## config.mk

```make
export PLATFORM = ihp-sg13g2
export DESIGN_NAME = fmap_replay_reader
export DESIGN_NICKNAME = d
export VERILOG_FILES = /design/src/rtl/bnn_fmap_pkg.sv /design/src/rtl/fmap_skid_buf.sv /design/src/rtl/fmap_replay_reader.sv
export SDC_FILE = /design/constraint.sdc
export NUM_CORES = 1
export LEC_CHECK = 0
export ABC_CLOCK_PERIOD_IN_PS = 2500
export BUFFER_PORTS_ARGS = -buffer_cell sg13g2_buf_2
export CAP_MARGIN = 20
export CORE_MARGIN = 20
export CORE_UTILIZATION = 35
export DETAILED_ROUTE_END_ITERATION = 10
export HOLD_SLACK_MARGIN = 0.06
export SLEW_MARGIN = 20
export SYNTH_ARGS = -nofsm -noshare
export SYNTH_HDL_FRONTEND = slang
export SYNTH_SLANG_ARGS = --single-unit
```

## constraint.sdc

```tcl
create_clock -name clk -period 2.5 [get_ports clk]
set_input_delay 0.5 -clock clk [delete_from_list [all_inputs] [get_ports clk]]
set_output_delay 0.5 -clock clk [all_outputs]
set_load 0.01 [all_outputs]
```

## src/rtl/bnn_fmap_pkg.sv

```systemverilog
// Shared constants and FSM encoding for the feature-map FIFO, the replay
// reader and the conv/popcount engine.
package bnn_fmap_pkg;

    localparam int DATA_W     = 32;   // FIFO word width (signed data)
    localparam int CNT_W      = 8;    // length / pass counter width
    localparam int FMAP_DEPTH = 150;  // largest legal words-per-pass

    typedef enum logic [2:0] {
        ST_IDLE,
        ST_REWIND,
        ST_RUN,
        ST_DRAIN,
        ST_DONE
    } fmap_state_t;

endpackage

```

## src/rtl/fmap_skid_buf.sv

```systemverilog
// Two-entry FIFO-ordered skid buffer. It has no ready output: the producer
// meters its pushes against occ, so a push never arrives when both slots are
// committed. The head entry is held until it is accepted downstream.
module fmap_skid_buf #(
    parameter int W = 34
) (
    input  logic         clk,
    input  logic         rst,
    input  logic         in_valid,
    input  logic [W-1:0] in_data,
    output logic         out_valid,
    input  logic         out_ready,
    output logic [W-1:0] out_data,
    output logic [1:0]   occ
);

    logic [W-1:0] ent0, ent1;
    logic         pop;
    logic         fill_head;

    assign out_valid = (occ != 2'd0);
    assign out_data  = ent0;
    assign pop       = out_valid & out_ready;
    // A push lands in the head slot when the buffer is empty, or will be
    // empty after this cycle's pop.
    assign fill_head = (occ == 2'd0) | ((occ == 2'd1) & pop);

    // Entry shift on pop, write on push, occupancy bookkeeping.
    always_ff @(posedge clk or posedge rst) begin
        if (rst) begin
            ent0 <= '0;
            ent1 <= '0;
            occ  <= 2'd0;
        end else begin
            if (pop)
                ent0 <= ent1;
            if (in_valid) begin
                if (fill_head)
                    ent0 <= in_data;
                else
                    ent1 <= in_data;
            end
            occ <= occ + {1'b0, in_valid} - {1'b0, pop};
        end
    end

endmodule

```

## src/rtl/fmap_replay_reader.sv

```systemverilog
// Feature-map replay reader: rewinds the FIFO read pointer once per pass and
// streams cfg_len words cfg_passes times. The FIFO's registered read data is
// absorbed by a 2-entry skid buffer; reads are issued only when the word in
// flight plus the buffered words are guaranteed to fit.
module fmap_replay_reader #(
    parameter int DATA_W     = bnn_fmap_pkg::DATA_W,
    parameter int CNT_W      = bnn_fmap_pkg::CNT_W,
    parameter int FMAP_DEPTH = bnn_fmap_pkg::FMAP_DEPTH
) (
    input  logic                     clk,
    input  logic                     rst,
    input  logic                     start,
    input  logic [CNT_W-1:0]         cfg_len,
    input  logic [CNT_W-1:0]         cfg_passes,
    output logic                     fifo_rd_en,
    output logic                     fifo_rd_rst,
    input  logic                     fifo_empty,
    input  logic signed [DATA_W-1:0] fifo_dout,
    output logic                     m_valid,
    input  logic                     m_ready,
    output logic signed [DATA_W-1:0] m_data,
    output logic                     m_last,
    output logic                     m_final,
    output logic                     busy,
    output logic                     done
);
    import bnn_fmap_pkg::*;

    localparam logic [CNT_W-1:0] LEN_MAX = CNT_W'(FMAP_DEPTH);

    fmap_state_t       state, state_n;
    logic [CNT_W-1:0]  len_q, passes_q;
    logic [CNT_W-1:0]  word_cnt, pass_cnt;
    logic              inflight;
    logic              tag_last, tag_fin;
    logic [1:0]        occ;
    logic              pop, credit_ok, issue;
    logic              is_last, is_fin, cfg_zero;
    logic [DATA_W+1:0] skid_out;

    assign pop       = m_valid & m_ready;
    // Room check: what is buffered plus what is returning, minus what leaves
    // this cycle, must leave a free slot for the word issued now.
    assign credit_ok = ({1'b0, occ} + {2'b00, inflight}) <= (3'd1 + {2'b00, pop});
    assign issue     = (state == ST_RUN) & ~fifo_empty & credit_ok;
    assign is_last   = (word_cnt == len_q - 1'b1);
    assign is_fin    = is_last & (pass_cnt == passes_q - 1'b1);
    assign cfg_zero  = (cfg_len == '0) | (cfg_passes == '0);

    // State register.
    always_ff @(posedge clk or posedge rst) begin
        if (rst)
            state <= ST_IDLE;
        else
            state <= state_n;
    end

    // Next-state logic. An empty job passes through DRAIN, which exits on the
    // next cycle because nothing is buffered.
    always_comb begin
        state_n = state;
        case (state)
            ST_IDLE:   if (start) state_n = cfg_zero ? ST_DRAIN : ST_REWIND;
            ST_REWIND: state_n = ST_RUN;
            ST_RUN:    if (issue && is_last) state_n = is_fin ? ST_DRAIN : ST_REWIND;
            ST_DRAIN:  if (!inflight && occ == 2'd0) state_n = ST_DONE;
            ST_DONE:   state_n = ST_IDLE;
            default:   state_n = ST_IDLE;
        endcase
    end

    // State-decoded outputs.
    always_comb begin
        fifo_rd_en  = 1'b0;
        fifo_rd_rst = 1'b0;
        busy        = 1'b0;
        done        = 1'b0;
        case (state)
            ST_REWIND: begin fifo_rd_rst = 1'b1; busy = 1'b1; end
            ST_RUN:    begin fifo_rd_en = issue; busy = 1'b1; end
            ST_DRAIN:  busy = 1'b1;
            ST_DONE:   done = 1'b1;
            default:   ;
        endcase
    end

    // Config latch, word/pass counters and the tags of the word in flight.
    always_ff @(posedge clk or posedge rst) begin
        if (rst) begin
            len_q    <= '0;
            passes_q <= '0;
            word_cnt <= '0;
            pass_cnt <= '0;
            inflight <= 1'b0;
            tag_last <= 1'b0;
            tag_fin  <= 1'b0;
        end else begin
            inflight <= issue;
            if (state == ST_IDLE && start) begin
                len_q    <= (cfg_len > LEN_MAX) ? LEN_MAX : cfg_len;
                passes_q <= cfg_passes;
                word_cnt <= '0;
                pass_cnt <= '0;
            end
            if (state == ST_REWIND)
                word_cnt <= '0;
            if (issue) begin
                tag_last <= is_last;
                tag_fin  <= is_fin;
                // Counters hold at their end values rather than wrapping.
                if (!is_last)
                    word_cnt <= word_cnt + 1'b1;
                else if (!is_fin)
                    pass_cnt <= pass_cnt + 1'b1;
            end
        end
    end

    fmap_skid_buf #(.W(DATA_W + 2)) u_skid (
        .clk      (clk),
        .rst      (rst),
        .in_valid (inflight),
        .in_data  ({fifo_dout, tag_last, tag_fin}),
        .out_valid(m_valid),
        .out_ready(m_ready),
        .out_data (skid_out),
        .occ      (occ)
    );

    assign m_data  = skid_out[DATA_W+1:2];
    assign m_last  = skid_out[1];
    assign m_final = skid_out[0];

endmodule
```

# Word-level counts from Yosys, hierarchy flattened
# Index checks and enable logic that the tools add are counted.
# word_totals
register_bits	108
latch_bits	0
mem_bits_rw	0
mem_bits_ro	0
input_bits	53
output_inout_bits	39
word_cells	74
memories	0
# op_classes
add_sub_neg	8
multipliers	0
div	0
magnitude_cmp	2
eq_ne	10
shifts	0
n_mux	22
bitwise	9
reduce_logical	12
# op_table
operator	n
$mux 34	3
$mux 8	9
$add 8x1->8 const B	2
$eq 8x8->1	2
$logic_not 8->1	2
$sub 8x1->8 const B	2
$pmux 3 s4	1
$mux 3	3
$gt 8x8->1 const B	1
$eq 3x2->1 const B	2
$and 1x1->1	5
$mux 1	4
$mux 2	2
$ne 2x2->1 const B	2
$add 2x1->3	1
$eq 3x1->1 const B	1
$eq 3x3->1 const B	1
$le 3x2->1	1
$logic_and 1x1->1	3
$logic_not 3->1	1
$reduce_and 3->1	1
$reduce_or 3->1	1
$add 1x1->2 const A	1
$add 2x1->2	1
9 further kinds	11

# Longest topological paths before layout
# Gate-level depths: netlist of run 1.
# depth
ltp_word	8
mapped_depth	10
depth_no_buf	7

# Cells and area by module
# A second synthesis of run 1 with hierarchy kept.
# hier_totals
hier_cells	477
hier_area_um2	10174.9
# by_module_without_submodules
mod	instances	cells_per_inst	area_per_inst_um2	seq_area_each_um2
fmap_skid_buf	1	199	5836.9	3429.2
fmap_replay_reader	1	278	4338.0	1861.6

# Worst setup path before layout of run 1
# Ideal clock, no wire load.
# synth_timing
kind	in2reg
start	input port m_ready
end	register pass_cnt[4]
setup_ns	0.118
arrival_ns	1.586
t_required_ns	2.382
path_slack_ns	0.796
stages	10
n_path_buf	3
path_cell_list	nor2b_1 -> o21ai_1 -> buf_2 -> nand4_1 -> buf_2 -> inv_2 -> and3_1 -> buf_1 -> nand4_1 -> mux2_1
# synth_via
elab_chain_cells	5
# synth_rtl
item	line_no	text
start, declared	fmap_replay_reader.sv:20	input logic m_ready,
$and 1x1->1	fmap_replay_reader.sv:41	assign pop = m_valid & m_ready;
$add 1x1->2	fmap_replay_reader.sv:44	assign credit_ok = ({1'b0, occ} + {2'b00, inflight}) <= (3'd1 + {2'b00, pop});
$le 3x2->1	fmap_replay_reader.sv:44	
$and 1x1->1	fmap_replay_reader.sv:45	assign issue = (state == ST_RUN) & ~fifo_empty & credit_ok;
$mux 8	fmap_replay_reader.sv:107	if (issue) begin
end signal, assigned	fmap_replay_reader.sv:114	pass_cnt <= pass_cnt + 1'b1;
end, declared	fmap_replay_reader.sv:33	logic [CNT_W-1:0] word_cnt, pass_cnt;
# Every way passes these cells.
# A chain may end at the register's enable or synchronous reset.

# Final worst setup path of run 1
# layout_timing
start	input port m_ready
end	output port fifo_rd_en
# layout_via
elab_chain_cells	5
# layout_rtl
item	line_no	text
$and 1x1->1	fmap_replay_reader.sv:41	
$add 1x1->2	fmap_replay_reader.sv:44	
$le 3x2->1	fmap_replay_reader.sv:44	
$and 1x1->1	fmap_replay_reader.sv:45	
$mux 1	fmap_replay_reader.sv:78	case (state)
end, declared	fmap_replay_reader.sv:15	output logic fifo_rd_en,
# Every way passes these cells.

==> results of run 1 <==
-- logic make-up after synthesis --
logic type                synth area share, %
muxes                                    11.4
AOI/OAI and AO/OA                        10.2
DFF                                      54.6
and+or+nand+nor                          17.6
buffers and inverters                    4.14
xor gates and xnor gates                 1.95
-- power by group --
| part | switching, W | internal [W] | total, W |
|---|---|---|---|
| registers | 0.000287 | 0.00331 | 0.00359 |
| clock network | 0.000482 | 0.000962 | 0.00145 |
| logic | 0.000740 | 0.000790 | 0.00153 |
| total | 0.00151 | 0.00506 | 0.00657 |
-- final cells by class --
class / instances / area [sq um] / area share, %
inverters: 27 / 151 / 1.32
clock buffers: 17 / 749 / 6.59
flip-flops and latches: 108 / 5290 / 46.5
multi-input cells: 364 / 3990 / 35.1
repair buffers: 138 / 1170 / 10.3
clock inverters: 4 / 21.8 / 0.191
-- flip-flops by register name, summed over array words and instances, names as in the netlist --
name	flops
u_skid.out_data	34
u_skid.occ	2
pass_cnt	8
tag_fin	1
len_q	8
u_skid.ent1	34
inflight	1
tag_last	1
state	3
word_cnt	8
passes_q	8
-- path summary, 6_finish.rpt --
| path | from | end | slack (ns) | depth (start not counted) |
|---|---|---|---|---|
| worst max-delay path | m_ready | fifo_rd_en | 0.62 | 7 |
| worst max register to register | len_q[0] | pass_cnt[5] | 0.80 | 6 |
| min in group asynchronous | rst | tag_fin | 0.48 | 2 |
| worst min register to register | u_skid.ent1[1] | u_skid.ent1[1] | 0.29 | 2 |
| worst min-delay path | u_skid.ent1[1] | u_skid.ent1[1] | 0.29 | 2 |
| max in group asynchronous | rst | u_skid.ent1[13] | 1.32 | 5 |
-- tightest hold or removal path: stages, from the launching register on --
cell and delay (ns):
dfrbpq_1 0.18, nand2_1 0.04, o21ai_1 0.04
-- through the flow --
| step | cell area, sq um | hold WS [ns] | total power [W] | setup WS (ns) | util, % |
|---|---|---|---|---|---|
| CTS | 11400 | 0.292 | 0.00663 | 0.615 | 42.1 |
| detailed placement | 10600 | 0.284 | 0.00516 | 0.588 | 39.3 |
| global placement | 10600 | 0.273 | 0.00509 | 0.631 | 39.3 |
| finish | 11400 | 0.294 | 0.00657 | 0.625 | 42.1 |
| floorplan | 9690 | 0.263 | 0.00461 | 0.796 | - |
| global route | 11400 | 0.315 | 0.00689 | 0.515 | 42.1 |
-- synth_stat cells, drive strengths merged, types with 10 or more instances --
| cell | number |
|---|---|
| a21oi | 72 |
| and2 | 51 |
| buf | 32 |
| dfrbpq | 108 |
| inv | 27 |
| mux2 | 61 |
| nand2b | 14 |
| nor2 | 52 |
| nor2b | 10 |
| nor4 | 16 |
| o21ai | 11 |
-- layer usage --
metal	vias up	wire [um]	part of all wire, %	GRT usage (%)
Metal4	2	170	0.96	0
Metal1	2165	-	-	-
Metal5	-	8	0.045	0
Metal2	1807	9420	53	13.8
Metal3	41	8070	46	9.16
==> results_dict.tcl, run 1 <==
set metrics [dict create \
    cp_cell_sequence "buf_2 -> nor2b_1 -> nand2b_1 -> nand4_1 -> inv_2 -> buf_1 -> buf_2" \
    cp_max_fo 8 \
    vias_per_cell 6.10 \
    path_class "in2out" \
    postRouteAntennaNets 0 \
    syn_inst 531 \
    grt_pass1_vias 4236 \
    synth_seq_cells 108 \
    cp_top_family "buffers and inverters" \
    yosysTopAreaCell "dfrbpq_1" \
    violations "fanout limit" \
    antenna_found_initial 0 \
    slowest_stage "nand4_1" \
    p_per_area_nw_per_um2 578 \
    core_area_sq_um 27000 \
    yosys-top-cells-area "dfrbpq_1 55%, mux2_1 11%, a21oi_1 6.7%" \
    setup-tns-final_ns 0 \
    fmax_ghz 0.533 \
    max-slew-margin-rel_pct 86.1 \
    cts.sinks 108 \
    fp.dieH_um 206 \
    cts_buffers 17 \
    rows 43 \
    dp_hpwl_um 13900 \
    cp.buffers_inverters 4 \
    rsz0062_at_grt "no" \
    drc 0 \
    drtIter0Drc 145 \
    cts_buffer_depth 2 \
    die-area_sq_um 42600 \
    n_antenna_cell 0 \
    cts_setup_buffers 0 \
    status "finished with violations" \
    max-vdd-ir-drop_mv 4.48 \
    cts_resized 0 \
    port_buffers 91 \
    maxCapViolations 0 \
    fin_crit_sh_pct 75.0 \
    yosysWarnings 1 \
    grt_max_degree 17 \
    slew_violations 0 \
    cts.htree.levels 4 \
    grtUsageTotal_pct 5.62 \
    mappedNetlistArea_sq_um 9680 \
    finalHoldViolations 0 \
    nets 709 \
    routed_wl_um 17700 \
    worst_pin_slew_ns 0.348 \
    drive_gt1_share_pct 17.3 \
    cts_root_buffer "buf_8" \
    finalSetupViolCount 0 \
    start_util_pct 35.9 \
    period_needed_ns 1.88 \
    taps 0 \
    layout_commonest_cell "dfrbpq_1" \
    path_common_cell "buf_2" \
    final_cell_mix "108 x dfrbpq_1, 92 x buf_2, 72 x a21oi_1" \
    num_io_pins 92 \
    ys_seq_area_share_pct 54.6 \
    startpoint_type "input port" \
    firstDrtPassIters 6 \
    wl_per_cell_um 26.9 \
    num_vias 4015 \
    syn2layout_area_growth_pct 17.4 \
    clkSlewWorstSetupHoldPaths_ns 0.03 \
    syn-num-nets 584 \
    dp.cells 637 \
    finalClockSkew_ns 0.00999 \
    nFillCells 1619 \
    drv_fanout 1 \
    crit_required_ns 2.00 \
    crit_path_max_incr_delay_ns 0.20 \
    gp_congestion 0.522 \
    ys_types 28 \
    crit_path_end_kind "primary output" \
    clk_latency_ns 0.30 \
    die_w_um 206 \
    synthFlopType "dfrbpq_1" \
    cts_tree "done" \
    grt_pass1_wl_um 27600 \
    cp.arrival_ns 1.38 \
    avgSynthCellArea_sq_um 18.2 \
    hold_class "reg2reg" \
    p_leak_nw 1050 \
    yosysTopAreaCellShare_pct 54.6 \
    postCtsHoldBufs 0 \
    grt.overflow.total 0 \
    final-instance-count-excl-fill 658 \
]
Power figures use the tool's default switching activity.
==> inputs of run 2 (changes only) <==
ABC_CLOCK_PERIOD_IN_PS = 1800   (was 2500)
clock period = 1.8 ns   (was 2.5 ns; I/O delays follow)
==> results_dict.tcl, run 2 (same netlist as run 1, synthesis figures left out) <==
set metrics [dict create \
    grt_max_degree 17 \
    clkSlewWorstSetupHoldPaths_ns 0.03 \
    grt_pass1_wl_um 28100 \
    violations "fanout limit" \
    grt.overflow.total 0 \
    grt_pass1_vias 4262 \
    cp.arrival_ns 1.30 \
    layout_commonest_cell "dfrbpq_1" \
    cp_top_family "buffers and inverters" \
    slowest_stage "dfrbpq_1" \
    fmax_ghz 0.604 \
    cts.htree.levels 4 \
    cts_root_buffer "buf_8" \
    max-vdd-ir-drop_mv 8.08 \
    postRouteAntennaNets 0 \
    fin_crit_sh_pct 92.0 \
    syn2layout_area_growth_pct 18.4 \
    finalClockSkew_ns 0.00765 \
    setup-tns-final_ns 0 \
    cts_resized 0 \
    max-slew-margin-rel_pct 86.5 \
    num_vias 4064 \
    startpoint_type "flop" \
    fp.dieH_um 206 \
    cp_max_fo 8 \
    status "finished with violations" \
    num_io_pins 92 \
    regArea_sq_um 5290 \
    n_antenna_cell 0 \
    crit_path_end_kind "primary output" \
    gp_congestion 0.523 \
    worst_pin_slew_ns 0.339 \
    regToRegStartpoint "len_q[0]" \
    core_area_sq_um 27000 \
    dp_hpwl_um 14200 \
    start_util_pct 35.9 \
    slew_violations 0 \
    wl_per_cell_um 27.2 \
    drtIter0Drc 182 \
    hold_class "in2reg" \
    rsz0062_at_grt "no" \
    nFillCells 1602 \
    worstSetupStartpoint "u_skid.occ[0]" \
    cp.buffers_inverters 4 \
    grtUsageTotal_pct 5.75 \
    path_class "reg2out" \
    cts.sinks 108 \
    cts_buffer_depth 2 \
    vias_per_cell 6.09 \
    hold_start "fifo_dout[20]" \
    firstDrtPassIters 4 \
    dp.cells 644 \
    clk_latency_ns 0.30 \
    die-area_sq_um 42600 \
    routed_wl_um 18200 \
    rows 43 \
    die_w_um 206 \
    final_util_pct 42.5 \
    drive_gt1_share_pct 18.0 \
    final_cell_mix "108 x dfrbpq_1, 95 x buf_2, 72 x a21oi_1" \
    final-instance-count-excl-fill 667 \
    drc 0 \
    drv_fanout 1 \
    crit_path_max_incr_delay_ns 0.18 \
    multi_input_area_sq_um 3990 \
    finalSetupViolCount 0 \
    finalHoldViolations 0 \
    p_per_area_nw_per_um2 801 \
    nets 718 \
    dpl-instance-area_sq_um 10700 \
    antenna_found_initial 0 \
    cts_buffers 17 \
    taps 0 \
    p_leak_nw 1050 \
    maxCapViolations 0 \
    design_area_sq_um 11500 \
    port_buffers 91 \
    period_needed_ns 1.66 \
    cts_tree "done" \
    crit_required_ns 1.44 \
    cp_cell_sequence "nor2b_1 -> o21ai_1 -> nand4_1 -> buf_4 -> inv_2 -> buf_1 -> buf_2" \
]
==> run 2: cell count changes in the layout (fill, tap and decap cells not counted), sizes merged <==
cell | previous run | this run
buf | 155 | 164
==> run 2: what timing repair did <==
action / 4_1_cts / 5_1_grt
setup buffers: 0 / 2
endpoints found under the setup margin: 0 / 6
hold buffers: 0 / 0
==> run 2: worst reg2reg max path: cells and delay by family, from the launching register on <==
kind            cells  stage delay (ns)
compound gates      3             0.53
flops               1             0.22
xor+xnor            1             0.17
simple gates        2             0.59
==> run 2: metal layers <==
metal | track usage, % | vias to the layer above | wire length (um)
Metal5 | 0 | - | 0
Metal2 | 14.1 | 1828 | 9670
Metal1 | - | 2194 | -
Metal4 | 0.0633 | 0 | 197
Metal3 | 9.35 | 42 | 8300
==> run 2: stage by stage <==
stage	hold slack (ns)	worst slack, ns	power (W)
floorplan	0.263	0.236	0.00641
global placement	0.274	0.187	0.00710
detailed placement	0.279	0.111	0.00719
CTS	0.222	0.0993	0.00926
global route	0.217	0.0244	0.00965
finish	0.244	0.145	0.00918
==> run 2: area by class of cell <==
| cell class | instances | share of cell area (%) |
|---|---|---|
| inverter | 27 | 1.31 |
| sequential | 108 | 46.1 |
| clock inverter | 4 | 0.190 |
| multi-input combinational | 364 | 34.8 |
| timing repair buffer | 147 | 11.0 |
| clock buffer | 17 | 6.54 |
==> run 2: path summary, 6_finish.rpt <==
| check | endpoint | slack (ns) | cells after the start |
|---|---|---|---|
| setup reg to reg | word_cnt[5] | 0.18 | 6 |
| setup / recovery | fifo_rd_en | 0.14 | 7 |
| max in group asynchronous | word_cnt[1] | 0.98 | 4 |
| hold reg to reg | u_skid.ent1[1] | 0.29 | 2 |
| min in group asynchronous | state[2] | 0.29 | 2 |
| hold / removal | u_skid.out_data[22] | 0.24 | 3 |
==> run 2: report_power, final <==
part / internal [W] / switching, W / total (W)
combinational: 0.00112 / 0.00105 / 0.00217
sequential: 0.00459 / 0.000399 / 0.00499
clock: 0.00134 / 0.000682 / 0.00202
==> inputs of run 3 (changes only) <==
ABC_AREA = 1   (was not set)
CORE_UTILIZATION = 48   (was 35)
GPL_ROUTABILITY_DRIVEN = 0   (was not set)
PLACE_DENSITY = 0.71   (was not set)
==> results_dict.tcl, run 3 <==
set metrics [dict create \
    status "finished with violations" \
    violations "fanout limit" \
    grt_max_degree 17 \
    vias_per_cell 5.65 \
    grt_pass1_wl_um 28900 \
    taps 0 \
    cts.sinks 108 \
    crit_path_end_kind "flop" \
    cts_buffers 17 \
    yosysTopAreaCell "dfrbpq_1" \
    num_vias 4670 \
    mappedNetlistArea_sq_um 9990 \
    path_class "reg2reg" \
    cts_setup_buffers 0 \
    yosys-top-cells-area "dfrbpq_1 53%, a21oi_1 7.0%, nand2_1 6.6%" \
    postRouteAntennaNets 0 \
    grtUsagemetal3_pct 11.6 \
    nets 878 \
    cp.arrival_ns 1.78 \
    fp.dieH_um 184 \
    finalSetupViolCount 0 \
    avgSynthCellArea_sq_um 14.5 \
    slew_violations 0 \
    ys_top_cells_by_count "116 x inv_1, 108 x dfrbpq_1, 91 x nand2_1, 77 x a21oi_1, 69 x nor2_1" \
    postCtsHoldBufs 0 \
    clkSlewWorstSetupHoldPaths_ns 0.03 \
    cts.htree.levels 4 \
    num_io_pins 92 \
    rows 37 \
    yosysWarnings 1 \
    p_per_area_nw_per_um2 759 \
    synth_seq_cells 108 \
    synth.most_common_cell "inv_1" \
    antenna_found_initial 0 \
    finalHoldViolations 0 \
    core_area_sq_um 20100 \
    hold_depth 3 \
    syn-num-nets 740 \
    n_antenna_cell 0 \
    p_leak_nw 581 \
    grtUsagemetal4_pct 0 \
    crit_required_ns 1.97 \
    cts_resized 0 \
    final_cell_mix "119 x inv_1, 108 x dfrbpq_1, 96 x buf_2" \
    drc 0 \
    drive_gt1_share_pct 16.2 \
    yosysTopAreaCellShare_pct 53.0 \
    grtUsageTotal_pct 7.28 \
    syn_inst 687 \
    layout_commonest_cell "inv_1" \
    clk_latency_ns 0.30 \
    grtUsagemetal2_pct 18.3 \
    fmax_ghz 0.621 \
    startpoint_type "flop" \
    drtIter0Drc 142 \
    grt_pass1_vias 4776 \
    worst_pin_slew_ns 0.422 \
    max-vdd-ir-drop_mv 18.0 \
    dp_hpwl_um 14400 \
    firstDrtPassIters 4 \
    wl_per_cell_um 21.6 \
    cts_buffer_depth 2 \
    die_w_um 184 \
    grt.overflow.total 0 \
    final_util_pct 58.5 \
    rsz0062_at_grt "no" \
    cp_max_fo 8 \
    port_buffers 91 \
    maxCapViolations 0 \
    cts_root_buffer "buf_8" \
    syn2layout_area_growth_pct 18.0 \
    max-slew-margin-rel_pct 83.2 \
    ys_types 28 \
    start_util_pct 49.6 \
    drv_fanout 1 \
    ys_seq_area_share_pct 53.0 \
    setup-tns-final_ns 0 \
    synthFlopType "dfrbpq_1" \
    cts_tree "done" \
    fin_crit_sh_pct 89.5 \
    period_needed_ns 1.61 \
    routed_wl_um 17900 \
    reg2reg_depth 10 \
    hold_class "in2reg" \
    grt_most_used_layer "Metal2" \
    die-area_sq_um 33900 \
    finalClockSkew_ns 0.00667 \
]
==> run 3: cell types whose count changed after synthesis, sizes merged, moves of 11 or more <==
cell | before | now
nor2 | 52 | 73
nor3 | 9 | 39
nor4 | 16 | 3
inv | 27 | 118
mux2 | 61 | 1
nand2 | 9 | 102
o21ai | 11 | 59
nand3 | 9 | 33
nand2b | 14 | 3
and2 | 51 | 0
==> run 3: final cells by class <==
class                           instances  area [sq um]
Clock buffer                           17           749
Clock inverter                          4          21.8
Fill cell                            1139          8360
Inverter                              118           651
Multi-Input combinational cell        431          3810
Sequential cell                       108          5290
Timing Repair Buffer                  149          1260
==> run 3: layer usage <==
layer	up-vias	routed length, um
Metal1	2562	-
Metal2	2056	9750
Metal3	52	7900
Metal4	0	225
Metal5	-	0
==> run 3: where the power goes <==
| part | switching (W) | total, W | internal (W) |
|---|---|---|---|
| Combinational | 0.00128 | 0.00216 | 0.000885 |
| Clock | 0.000676 | 0.00201 | 0.00134 |
| Sequential | 0.000260 | 0.00476 | 0.00450 |
==> run 3: cell families (layout without fill, tap and decap cells) <==
family	after synthesis	count (layout)	synth area share, %
AOI/OAI and AO/OA	140	140	12.8
xor gates and xnor gates	20	20	2.91
buffers and inverters	148	288	8.85
DFF	108	108	53.0
muxes	1	1	0.182
and+or+nand+nor	270	270	22.3
==> run 3: final timing paths <==
path / from / end / slack [ns]
min reg2reg: u_skid.ent1[14] / u_skid.ent1[14] / 0.29
min in group asynchronous: rst / word_cnt[3] / 0.44
max in group asynchronous: rst / pass_cnt[6] / 0.98
min: cfg_passes[3] / passes_q[3] / 0.23
max reg2reg: state[2] / pass_cnt[6] / 0.19
max: state[2] / pass_cnt[6] / 0.19
==> run 3: critical path: stages (launching register included) <==
cell	delay (ns)
dfrbpq_1	0.20
nor2_1	0.15
nand2_1	0.13
nor2_1	0.09
and3_1	0.23
inv_1	0.09
nor3_2	0.19
nand2_2	0.21
nor2b_2	0.09
nor2b_1	0.05
nor2_1	0.06
==> run 3: metrics by stage <==
stage | instances | cell area (sq um) | hold slack, ns | power (W) | setup slack (ns)
after CTS | 827 | 11800 | 0.218 | 0.00900 | 0.201
final | 827 | 11800 | 0.232 | 0.00894 | 0.190
after global placement | 806 | 11000 | 0.279 | 0.00688 | 0.235
after floorplan | 687 | 9990 | 0.268 | 0.00618 | 0.287
after global routing | 827 | 11800 | 0.218 | 0.00941 | 0.0333
after detailed placement | 806 | 11000 | 0.284 | 0.00697 | 0.148
